--- src/rtl/req_arbiter8.sv ---
// 8-requester arbiter with registered one-hot grant, hold-until-release, optional
// round-robin rotation and a hold-time watchdog that forces a turnaround bubble.
module req_arbiter8 #(
    parameter int unsigned MAX_HOLD = 15,
    parameter int unsigned CNT_W    = 8
) (
    input  logic       clk,
    input  logic       rst_n,
    input  logic [7:0] req,
    input  logic       rr_mode,
    input  logic       release_i,
    output logic [7:0] gnt,
    output logic [2:0] gnt_code,
    output logic       gnt_valid,
    output logic       none_on,
    output logic       timeout
);

    localparam logic [1:0] ST_IDLE  = 2'd0;
    localparam logic [1:0] ST_GRANT = 2'd1;
    localparam logic [1:0] ST_GAP   = 2'd2;

    logic [1:0]       state_q, state_d;
    logic [7:0]       gnt_q, gnt_d;
    logic [2:0]       gnt_code_q, gnt_code_d;
    logic             gnt_valid_q, gnt_valid_d;
    logic             none_on_q, none_on_d;
    logic             timeout_q, timeout_d;
    logic [2:0]       last_q, last_d;
    logic [CNT_W-1:0] hold_cnt_q, hold_cnt_d;
    logic [2:0]       winner;

    // Descending search from a start index with wrap; the start is (last-1) in
    // round-robin mode so the previous winner is visited last.
    function automatic logic [2:0] pick_winner(input logic [7:0] r,
                                               input logic       rr,
                                               input logic [2:0] last);
        logic [2:0] start;
        logic [2:0] idx;
        logic       found;
        start       = rr ? (last - 3'd1) : 3'd7;
        pick_winner = start;
        found       = 1'b0;
        for (int k = 0; k < 8; k++) begin
            idx = start - 3'(k);
            if (!found && r[idx]) begin
                pick_winner = idx;
                found       = 1'b1;
            end
        end
    endfunction

    assign winner = pick_winner(req, rr_mode, last_q);

    always_comb begin
        // NOTE: every signal gets a default here so no path leaves one unassigned (no latches).
        state_d     = state_q;
        gnt_d       = gnt_q;
        gnt_code_d  = gnt_code_q;
        gnt_valid_d = gnt_valid_q;
        none_on_d   = none_on_q;
        timeout_d   = 1'b0;
        last_d      = last_q;
        hold_cnt_d  = hold_cnt_q;

        case (state_q)
            ST_IDLE: begin
                if (|req) begin
                    state_d     = ST_GRANT;
                    gnt_d       = 8'(1) << winner;
                    gnt_code_d  = winner;
                    gnt_valid_d = 1'b1;
                    none_on_d   = 1'b0;
                    hold_cnt_d  = CNT_W'(1);
                    last_d      = winner;
                end
            end
            ST_GRANT: begin
                if (release_i || !req[gnt_code_q] ||
                    (MAX_HOLD != 0 && hold_cnt_q == CNT_W'(MAX_HOLD))) begin
                    state_d     = ST_GAP;
                    gnt_d       = 8'h00;
                    gnt_code_d  = 3'd0;
                    gnt_valid_d = 1'b0;
                    none_on_d   = 1'b1;
                    hold_cnt_d  = '0;
                    // Release or owner drop takes precedence over the watchdog.
                    timeout_d   = !(release_i || !req[gnt_code_q]);
                end else if (!(&hold_cnt_q)) begin
                    hold_cnt_d = hold_cnt_q + CNT_W'(1);
                end
            end
            ST_GAP: begin
                state_d = ST_IDLE;
            end
            default: begin
                state_d     = ST_IDLE;
                gnt_d       = 8'h00;
                gnt_code_d  = 3'd0;
                gnt_valid_d = 1'b0;
                none_on_d   = 1'b1;
                hold_cnt_d  = '0;
            end
        endcase
    end

    // NOTE: sequential state uses non-blocking assignments so all flops update together.
    always_ff @(posedge clk) begin
        if (!rst_n) begin
            state_q     <= ST_IDLE;
            gnt_q       <= 8'h00;
            gnt_code_q  <= 3'd0;
            gnt_valid_q <= 1'b0;
            none_on_q   <= 1'b1;
            timeout_q   <= 1'b0;
            last_q      <= 3'd0;
            hold_cnt_q  <= '0;
        end else begin
            state_q     <= state_d;
            gnt_q       <= gnt_d;
            gnt_code_q  <= gnt_code_d;
            gnt_valid_q <= gnt_valid_d;
            none_on_q   <= none_on_d;
            timeout_q   <= timeout_d;
            last_q      <= last_d;
            hold_cnt_q  <= hold_cnt_d;
        end
    end

    assign gnt       = gnt_q;
    assign gnt_code  = gnt_code_q;
    assign gnt_valid = gnt_valid_q;
    assign none_on   = none_on_q;
    assign timeout   = timeout_q;

endmodule
--- config.mk ---
export PLATFORM = ihp-sg13g2
export DESIGN_NAME = req_arbiter8
export DESIGN_NICKNAME = d
export VERILOG_FILES = /design/src/rtl/req_arbiter8.sv
export SDC_FILE = /design/constraint.sdc
export NUM_CORES = 1
export LEC_CHECK = 0
export BUFFER_PORTS_ARGS = -buffer_cell sg13g2_buf_2
export CORE_UTILIZATION = 55
export CTS_BUF_LIST = sg13g2_buf_8
export CTS_CLUSTER_SIZE = 6
export DETAILED_ROUTE_END_ITERATION = 6
export GPL_ROUTABILITY_DRIVEN = 0
export PLACE_DENSITY = 0.82
export SETUP_SLACK_MARGIN = 0.2
export SLEW_MARGIN = 20
export SYNTH_ARGS = -nofsm -noshare
export SYNTH_HDL_FRONTEND = slang
export SYNTH_SLANG_ARGS = --single-unit
--- constraint.sdc ---
create_clock -name clk -period 3.18 [get_ports clk]
set_clock_uncertainty 0.15 [all_clocks]
set_input_delay 0.795 -clock clk [delete_from_list [all_inputs] [get_ports clk]]
set_output_delay 0.795 -clock clk [all_outputs]
set_load 0.03 [all_outputs]
## Yosys cells after proc, flatten, opt, wreduce, memory -nomap -nowiden

Cells that the tools add are included.

| word-level totals | value |
|---|---|
| output and inout bits | 14 |
| logic and storage cells | 112 |
| register bits | 27 |
| input bits | 12 |

| operators by class | value |
|---|---|
| $add $sub $neg | 9 |
| shift operators | 1 |
| equal/unequal tests | 6 |
| reduce and logical (&&, ||, !) cells | 26 |
| multiplexer cells | 52 |
| bitwise gates (word level) | 1 |
| order comparisons | 9 |

Operators by type and width:

| operator | count |
|---|---|
| 8-bit case mux with 3 select lines | 2 |
| 8-bit 2-to-1 mux | 5 |
| 3-bit by 4-bit < comparator with 1-bit output (second input constant) | 9 |
| 3-bit 2-to-1 mux | 10 |
| 1-bit binary-select mux with 3-bit select | 9 |
| 1-bit 2-to-1 mux | 20 |
| 3-bit subtractor (second input constant) | 4 |
| 1-bit zero test | 9 |
| 3-bit case mux with 3 select lines | 1 |
| 3-bit AND reduction | 3 |
| 8-bit by 1-bit adder with 8-bit output (second input constant) | 1 |
| 8-bit by 4-bit == test with 1-bit output (second input constant) | 1 |
| 8-bit AND reduction | 1 |
| 8-bit OR reduction | 1 |
| 1-bit by 3-bit << shifter with 8-bit output (first input constant) | 1 |
| 1-bit logical AND | 7 |
| 1-bit case mux with 3 select lines | 2 |
| 3-bit by 1-bit subtractor with 3-bit output (second input constant) | 2 |
| 3-bit by 2-bit subtractor with 3-bit output (second input constant) | 2 |
| 2-bit 2-to-1 mux | 2 |
| 2-bit inequality test (second input constant) | 2 |
| 2-bit case mux with 2 select lines | 1 |
| 2-bit AND reduction | 2 |
| 3-bit inequality test (second input constant) | 1 |
| other kinds (5) | 6 |

## Longest topological paths before layout

Gate-level depths: netlist of run 1.

| depth | value |
|---|---|
| depth after elaboration | 29 |
| depth in mapped cells | 12 |
| mapped depth without buffers | 9 |

## Worst setup path after synthesis of run 1

OpenSTA, ideal clock, no wires.

| path | value |
|---|---|
| kind | input port to flip-flop |
| from | input rr_mode |
| to | register gnt_q[1], in the netlist gnt[1] |
| required time | 2900 ps |
| cell stages on the path | 10 |
| path buffers | 1 |
| data arrival time | 2240 ps |
| path slack | 660 ps |
| library setup time | 130 ps |
| cell sequence | buf_2 nand2_1 a21oi_1 mux4_1 and4_1 nand4_1 o21ai_1 xnor2_1 nand3b_1 o21ai_1 |

| on the way | value |
|---|---|
| longest elaborated chain between the ends | 28 |
| elaborated cells between the ends (all ways) | 55 |
| classes of those cells | add/sub (7); shift (1); mux (33); reduce/logical (14) |

RTL lines:

| what | line | RTL |
|---|---|---|
| start: declaration | 10 | `input logic rr_mode,` |
| 3-bit 2-to-1 mux (*) | 41 | `start = rr ? (last - 3'd1) : 3'd7;` |
| branches (longest 23 deep; another with 3-bit by 1-bit subtractor with 3-bit output) | -- |  |
| 3-bit 2-to-1 mux (*) | 46 | `if (!found && r[idx]) begin` |
| 1-bit by 3-bit << shifter with 8-bit output (*) | 70 | `gnt_d = 8'(1) << winner;` |
| 8-bit 2-to-1 mux (*) | 68 | `if (\|req) begin` |
| 8-bit case mux with 3 select lines (*) | 66 | `case (state_q)` |
| end signal: assignment | 120 | `gnt_q <= gnt_d;` |
| end: declaration | 24 | `logic [7:0] gnt_q, gnt_d;` |

Mark *: on every way between the ends. The select of a mux whose other input is x is not followed.
A chain may end at the register's enable or synchronous reset.

## Final worst setup path of run 1

| path | value |
|---|---|
| from | input rr_mode |
| to | register gnt_q[3], in the netlist gnt[3] |

The elaborated chain is that of the path after synthesis.

==> results of run 1 <==
power breakdown:
part	total, W	switching [W]	internal, W
logic	0.000897	0.000515	0.000382
clock network	0.000193	0.0000763	0.000117
registers	0.000620	0.0000561	0.000564
final cells by class:
cell class	count	area (um^2)	area share, %
Clock buffer	5	117.9	2.421
Clock inverter	1	5.443	0.1117
Inverter	19	103.4	2.123
Multi-Input combinational cell	259	2754	56.54
Sequential cell	27	1323	27.15
Tie cell	27	196.0	4.022
Timing Repair Buffer	45	372.0	7.635
state kept, by name (all words and copies together) (netlist names):
signal      count
gnt_code        3
gnt             8
state_q         2
none_on         1
gnt_valid       1
hold_cnt_q      8
timeout         1
last_q          3
cells in the final DEF, fill, tap and decap left out:
cell and count:
o21ai_1 37, nor2_1 27, nand2_1 27, dfrbpq_1 27
tiehi 27, buf_2 25, a21oi_1 21, inv_1 20
buf_1 20, and2_1 19, mux2_1 18, nor2b_1 14
a22oi_1 14, nand3_1 10, nand2b_1 9, a21o_1 8
a221oi_1 8, nor3_1 7, and3_1 6, nand4_1 5
buf_8 5, or3_1 4, mux4_1 4, nor4_1 4
nand3b_1 4, or4_1 3, and4_1 3, or2_1 2
xnor2_1 2, xor2_1 1, and2_2 1, nor3_2 1
critical path, stage by stage:
cell and delay, ns:
buf_2 0.09, buf_1 0.14, and2_1 0.18, a21o_1 0.15
a221oi_1 0.26, and2_1 0.17, nand4_1 0.18, nor2_1 0.14
a22oi_1 0.21, nand3b_1 0.18, o21ai_1 0.12
per-stage QoR:
step	total power (W)	area (um^2)	utilization [%]
after floorplan	0.001321	4563	-
after global placement	0.001485	4748	61.50
after detailed placement	0.001499	4748	61.50
after CTS	0.001699	4872	63.10
after global routing	0.001815	4872	63.10
final	0.001710	4872	63.10
per-layer routing:
metal	track usage (%)	up-vias	share of wire (%)
Metal1	-	1274	-
Metal2	19.76	1163	50
Metal3	12.85	84	46
Metal4	0	0	4.3
Metal5	0	-	0
kinds of logic after synthesis:
logic type	count (synthesis)	synth area share, %
buf+inv	38	6.637
mux	22	10.95
simple gates	146	30.53
compound gates	88	20.48
flops	27	30.24
other cells	1	0.1659
xor+xnor	3	0.9956
worst max path at each step:
| stage | from | endpoint | slack (ns) | cells past startpoint |
|---|---|---|---|---|
| 6_report | rr_mode | gnt[3] | 0.42 | 11 |
| 5_1_grt | rr_mode | gnt[0] | 0.24 | 11 |
| 4_1_cts | rr_mode | gnt[3] | 0.46 | 11 |
| 3_5_place_dp | rr_mode | gnt[3] | 0.31 | 11 |
| 3_3_place_gp | rr_mode | gnt[1] | 0.33 | 11 |
| 2_1_floorplan | rr_mode | gnt[1] | 0.66 | 10 |
==> metrics.md, run 1 <==
| Metric | Value |
|---|---|
| Outcome | finished, final reports clean |
| Final wirelength | 8894 um |
| Ratio of cells with drive above 1 in the final layout | 8.355% |
| Worst slew pin tran | 0.3000 ns |
| Setup slack at placement | 0.3132 ns |
| Most frequent cells after synthesis | o21ai_1, dfrbpq_1, nand2_1, nor2_1, a21oi_1 |
| Synth Cell Area | 0.004375 mm^2 |
| Mapped Cells | 325 |
| Vias | 2521 |
| R2R Setup Slk | 0.69 ns |
| Number of global-route vias before repair | 2473 |
| Critical path type | input port to register |
| Ranking of synthesized cells by area | dfrbpq_1, o21ai_1, mux2_1 |
| Congestion Overflow GR | 0 |
| Post-synth top flop | dfrbpq_1 |
| Min Tclk post-route | 2.759 ns |
| Metal3 WL | 4102 um |
| Min-Delay Endpoint | gnt[4] |
| Worst Setup Start Kind | input port |
| Worst skew pair latency | 0.14 ns |
| Hold path startpoint | gnt[4] |
| CTS buffer count | 5 |
| Max Cap Viol | 0 |
| Total track usage | 7.939% |
| Initial antenna violation count | 0 |
| H-tree depth | 2 |
| Hold buffers post-CTS | 0 |
| CTS tree | done |
| CTS clk-pin slew, worst paths | 0.03 ns |
| Final setup violating endpoints | 0 |
| Site Rows | 23 |
| Layout area overhead | 11.36% |
| Mean post-synth cell area | 13.46 um^2 |
| CP max FO | 8 |
| Resized cells post-CTS | 0 |
| First-pass GRT wire length | 14490 um |
| Required @ worst endpoint | 3.03 ns |
| Worst EP arrival | 2.61 ns |
| Deepest clock path buffer count | 2 |
| CTS root buffer | buf_8 |
| Non-filler cells in the finished layout | 383 |
| Synthesized flop and latch total | 27 |
| Fillers | 414 |
| Syn. warnings | 1 |
| Setup TNS | 0 ns |
| Cell taking the most area after synthesis | dfrbpq_1 |
| Die W | 124.2 um |
| Initial Util | 56.66% |
| Register area share after synthesis | 30.24% |
| Relative slew slack | 88.03% |
| Metal2 wire length | 4413 um |
| Fin crit share | 86.76% |
| RSZ-0062 raised after global routing | no |
| Io pins | 26 |
| Worst reg2reg endpoint | gnt[3] |
| Die area | 0.01542 mm^2 |
| Wire per inst | 23.22 um |
| DRC | 0 |
| Crit Reg-Reg Startpoint | last_q[0] |
| Synth top area share | 30.24% |
| P per Cell Area | 351.0 mW/mm^2 |
| Max-fanout violation count | 0 |
| Metal4 wire length | 378 um |
| Inst Count DP | 377 |
| Initial DRC count | 226 |
| Count of cell types in the netlist | 33 |
| WHS Path Cells | 2 |
| Final nets | 396 |
| Hpwl dp | 7100 um |
| F_max | 0.3625 GHz |
| IO buf count | 25 |
| Ant diodes | 0 |
| Hold slack | 0.1304 ns |
| Post-CTS Repair Setup Buffers | 0 |
| Peak supply drop | 0.002733 V |
| Final hold vios | 0 |
| First drt pass iteration count | 4 |
| Crit. End Element | register |
| Register-to-Register Path Depth | 10 |
| Number of routed nets with antenna violations | 0 |
| DR vias/cell | 6.582 |
| Die height | 124.2 um |
| Tap cells | 0 |
| Clk sink count | 27 |
| Max-slew violation count | 0 |
| Largest net degree at the start of global routing | 9 |
| Top-count cell post-synth | o21ai_1 |
| Worst Hold Class | register to register |
| Core ar. | 0.007720 mm^2 |
| Lkg Pwr | 199.9 nW |
| Final worst setup slack | 0.4212 ns |
Power figures use the tool's default switching activity.
==> inputs of run 2 (changes only) <==
--- a/config.mk
+++ b/config.mk
@@ -5,13 +5,14 @@
 export SDC_FILE = /design/constraint.sdc
 export NUM_CORES = 1
 export LEC_CHECK = 0
+export ABC_AREA = 1
 export BUFFER_PORTS_ARGS = -buffer_cell sg13g2_buf_2
 export CORE_UTILIZATION = 55
 export CTS_BUF_LIST = sg13g2_buf_8
 export CTS_CLUSTER_SIZE = 6
 export DETAILED_ROUTE_END_ITERATION = 6
 export GPL_ROUTABILITY_DRIVEN = 0
-export PLACE_DENSITY = 0.82
+export PLACE_DENSITY = 0.83
 export SETUP_SLACK_MARGIN = 0.2
 export SLEW_MARGIN = 20
 export SYNTH_ARGS = -nofsm -noshare
==> metrics.md, run 2 <==
| Metric | Value |
|---|---|
| Outcome | finished, final reports clean |
| Max-fanout violation count | 0 |
| Core ar. | 0.006630 mm^2 |
| First-pass GRT wire length | 12150 um |
| Start point of the critical path | rr_mode |
| Crit. End Element | register |
| Hold buffers post-CTS | 0 |
| P per Cell Area | 343.1 mW/mm^2 |
| CP max FO | 8 |
| CTS clk-pin slew, worst paths | 0.03 ns |
| Total track usage | 7.366% |
| Final setup violating endpoints | 0 |
| CTS buffer count | 5 |
| Required @ worst endpoint | 3.05 ns |
| Die W | 118.8 um |
| Vias | 2244 |
| Relative slew slack | 91.65% |
| Setup TNS | 0 ns |
| Clk sink count | 27 |
| Final hold vios | 0 |
| Min Tclk post-route | 2.704 ns |
| Ratio of cells with drive above 1 in the final layout | 11.97% |
| Worst skew pair latency | 0.14 ns |
| Commonest non-fill, non-tap cell in the layout | nand2_1 |
| Worst Hold Class | register to register |
| F_max | 0.3698 GHz |
| Lkg Pwr | 153.2 nW |
| Fin crit share | 85.05% |
| Post-CTS Repair Setup Buffers | 0 |
| Crit Reg-Reg Startpoint | last_q[0] |
| Non-filler cells in the finished layout | 401 |
| Site Rows | 21 |
| Synthesized flop and latch total | 27 |
| Largest net degree at the start of global routing | 9 |
| DR vias/cell | 5.596 |
| Final nets | 414 |
| Cell taking the most area after synthesis | dfrbpq_1 |
| Die area | 0.01412 mm^2 |
| Io pins | 26 |
| Register-to-Register Path Depth | 16 |
| Mean post-synth cell area | 11.31 um^2 |
| Synth Cell Area | 0.003866 mm^2 |
| Max Cap Viol | 0 |
| Number of global-route vias before repair | 2227 |
| Register area share after synthesis | 34.21% |
| Ranking of synthesized cells by area | dfrbpq_1, nand2_1, nand3_1 |
| H-tree depth | 2 |
| CTS root buffer | buf_8 |
| DRC | 0 |
| Mapped Cells | 342 |
| Wire per inst | 17.80 um |
| Initial Util | 58.32% |
| Inst Count DP | 395 |
| Max-slew violation count | 0 |
| Layout area overhead | 13.51% |
| Resized cells post-CTS | 0 |
| Tap cells | 0 |
| Initial DRC count | 151 |
| Initial antenna violation count | 0 |
| Hold path startpoint | gnt[1] |
| RSZ-0062 raised after global routing | no |
| WHS Path Cells | 2 |
| Count of cell types in the netlist | 27 |
| Top-count cell post-synth | nand2_1 |
| Most frequent cells after synthesis | nand2_1, nand3_1, inv_1 |
| Hpwl dp | 5943 um |
| Critical path type | input port to register |
| CTS tree | done |
| Number of routed nets with antenna violations | 0 |
| Worst Setup Start Kind | input port |
| Congestion Overflow GR | 0 |
| Most frequent cells in the layout | nand2_1, nand3_1, inv_1 |
| Synth top area share | 34.21% |
| Post-synth top flop | dfrbpq_1 |
| Peak supply drop | 0.01078 V |
| Deepest clock path buffer count | 2 |
| Worst EP arrival | 2.58 ns |
| First drt pass iteration count | 5 |
| Die height | 118.8 um |
| Syn. warnings | 1 |
| Worst slew pin tran | 0.2095 ns |
| Ant diodes | 0 |
| IO buf count | 25 |
| Final wirelength | 7139 um |
==> run 2: cell types whose count changed in the layout (fill, tap and decap cells not counted), moves of 9 or more <==
| cell | delta |
|---|---|
| nand2_1 | +87 |
| mux2_1 | -18 |
| nand3_1 | +39 |
| nand2b_1 | -9 |
| nor2b_1 | -10 |
| buf_1 | -13 |
| inv_1 | +24 |
| o21ai_1 | -26 |
| and2_1 | -17 |
| a22oi_1 | -13 |
==> run 2: final timing paths <==
path         endpoint  slack [ns]
max            gnt[5]        0.48
min            gnt[1]        0.14
max reg2reg    gnt[5]        0.95
min reg2reg    gnt[1]        0.14
==> run 2: power by group <==
part	total, W	switching [W]	internal (W)
Clock	0.000194	0.0000767	0.000117
Sequential	0.000610	0.0000437	0.000567
Combinational	0.000702	0.000475	0.000227
Total	0.00151	0.000595	0.000910
==> run 2: critical path: stages <==
cell and delay [ns]:
buf_2 0.10, nand2_2 0.12, buf_2 0.15, nand2_1 0.06, nand2_2 0.09, buf_1 0.11
o21ai_1 0.16, nor2_1 0.09, nor2_2 0.10, nand2_2 0.08, nor2b_2 0.06, nand3_1 0.20
nand3_1 0.13, nand2_1 0.08, nor2_2 0.11, nand3_1 0.10, nand2_1 0.05
==> run 2: stage by stage <==
stage          hold slack (ns)  power [W]  area (um^2)  utilization (%)  setup slack (ns)
2_1_floorplan           0.1228   0.001135         4055                -            0.7916
3_3_place_gp            0.1336   0.001298         4266            64.34            0.4184
3_5_place_dp            0.1352   0.001312         4266            64.34            0.3611
4_1_cts                 0.1456   0.001509         4389            66.20            0.5064
5_1_grt                 0.1627   0.001625         4389            66.20            0.2814
6_report                0.1421   0.001506         4389            66.20            0.4755
==> run 2: per-layer routing <==
layer   global-route usage (%)  vias to the layer above  routed length (um)
Metal1                       -                     1210                   -
Metal2                   20.05                      973                3984
Metal3                   10.59                       61                2856
Metal4                       0                        0                 298
Metal5                       0                        -                   0
==> run 2: cell type report <==
cell class              instances  area (um^2)
clock buffers                   5        117.9
tie cells                      27        196.0
inverters                      44        241.3
flip-flops and latches         27         1323
clock inverters                 1        5.443
fillers                       386         2241
multi-input cells             264         2219
repair buffers                 33        286.7
==> run 2: cell families after synthesis <==
family | count (synthesis) | share of synthesized area, %
buffers and inverters | 50 | 8.212
DFF | 27 | 34.21
other | 1 | 0.1877
AOI/OAI and AO/OA | 38 | 9.760
and+or+nand+nor | 226 | 47.63
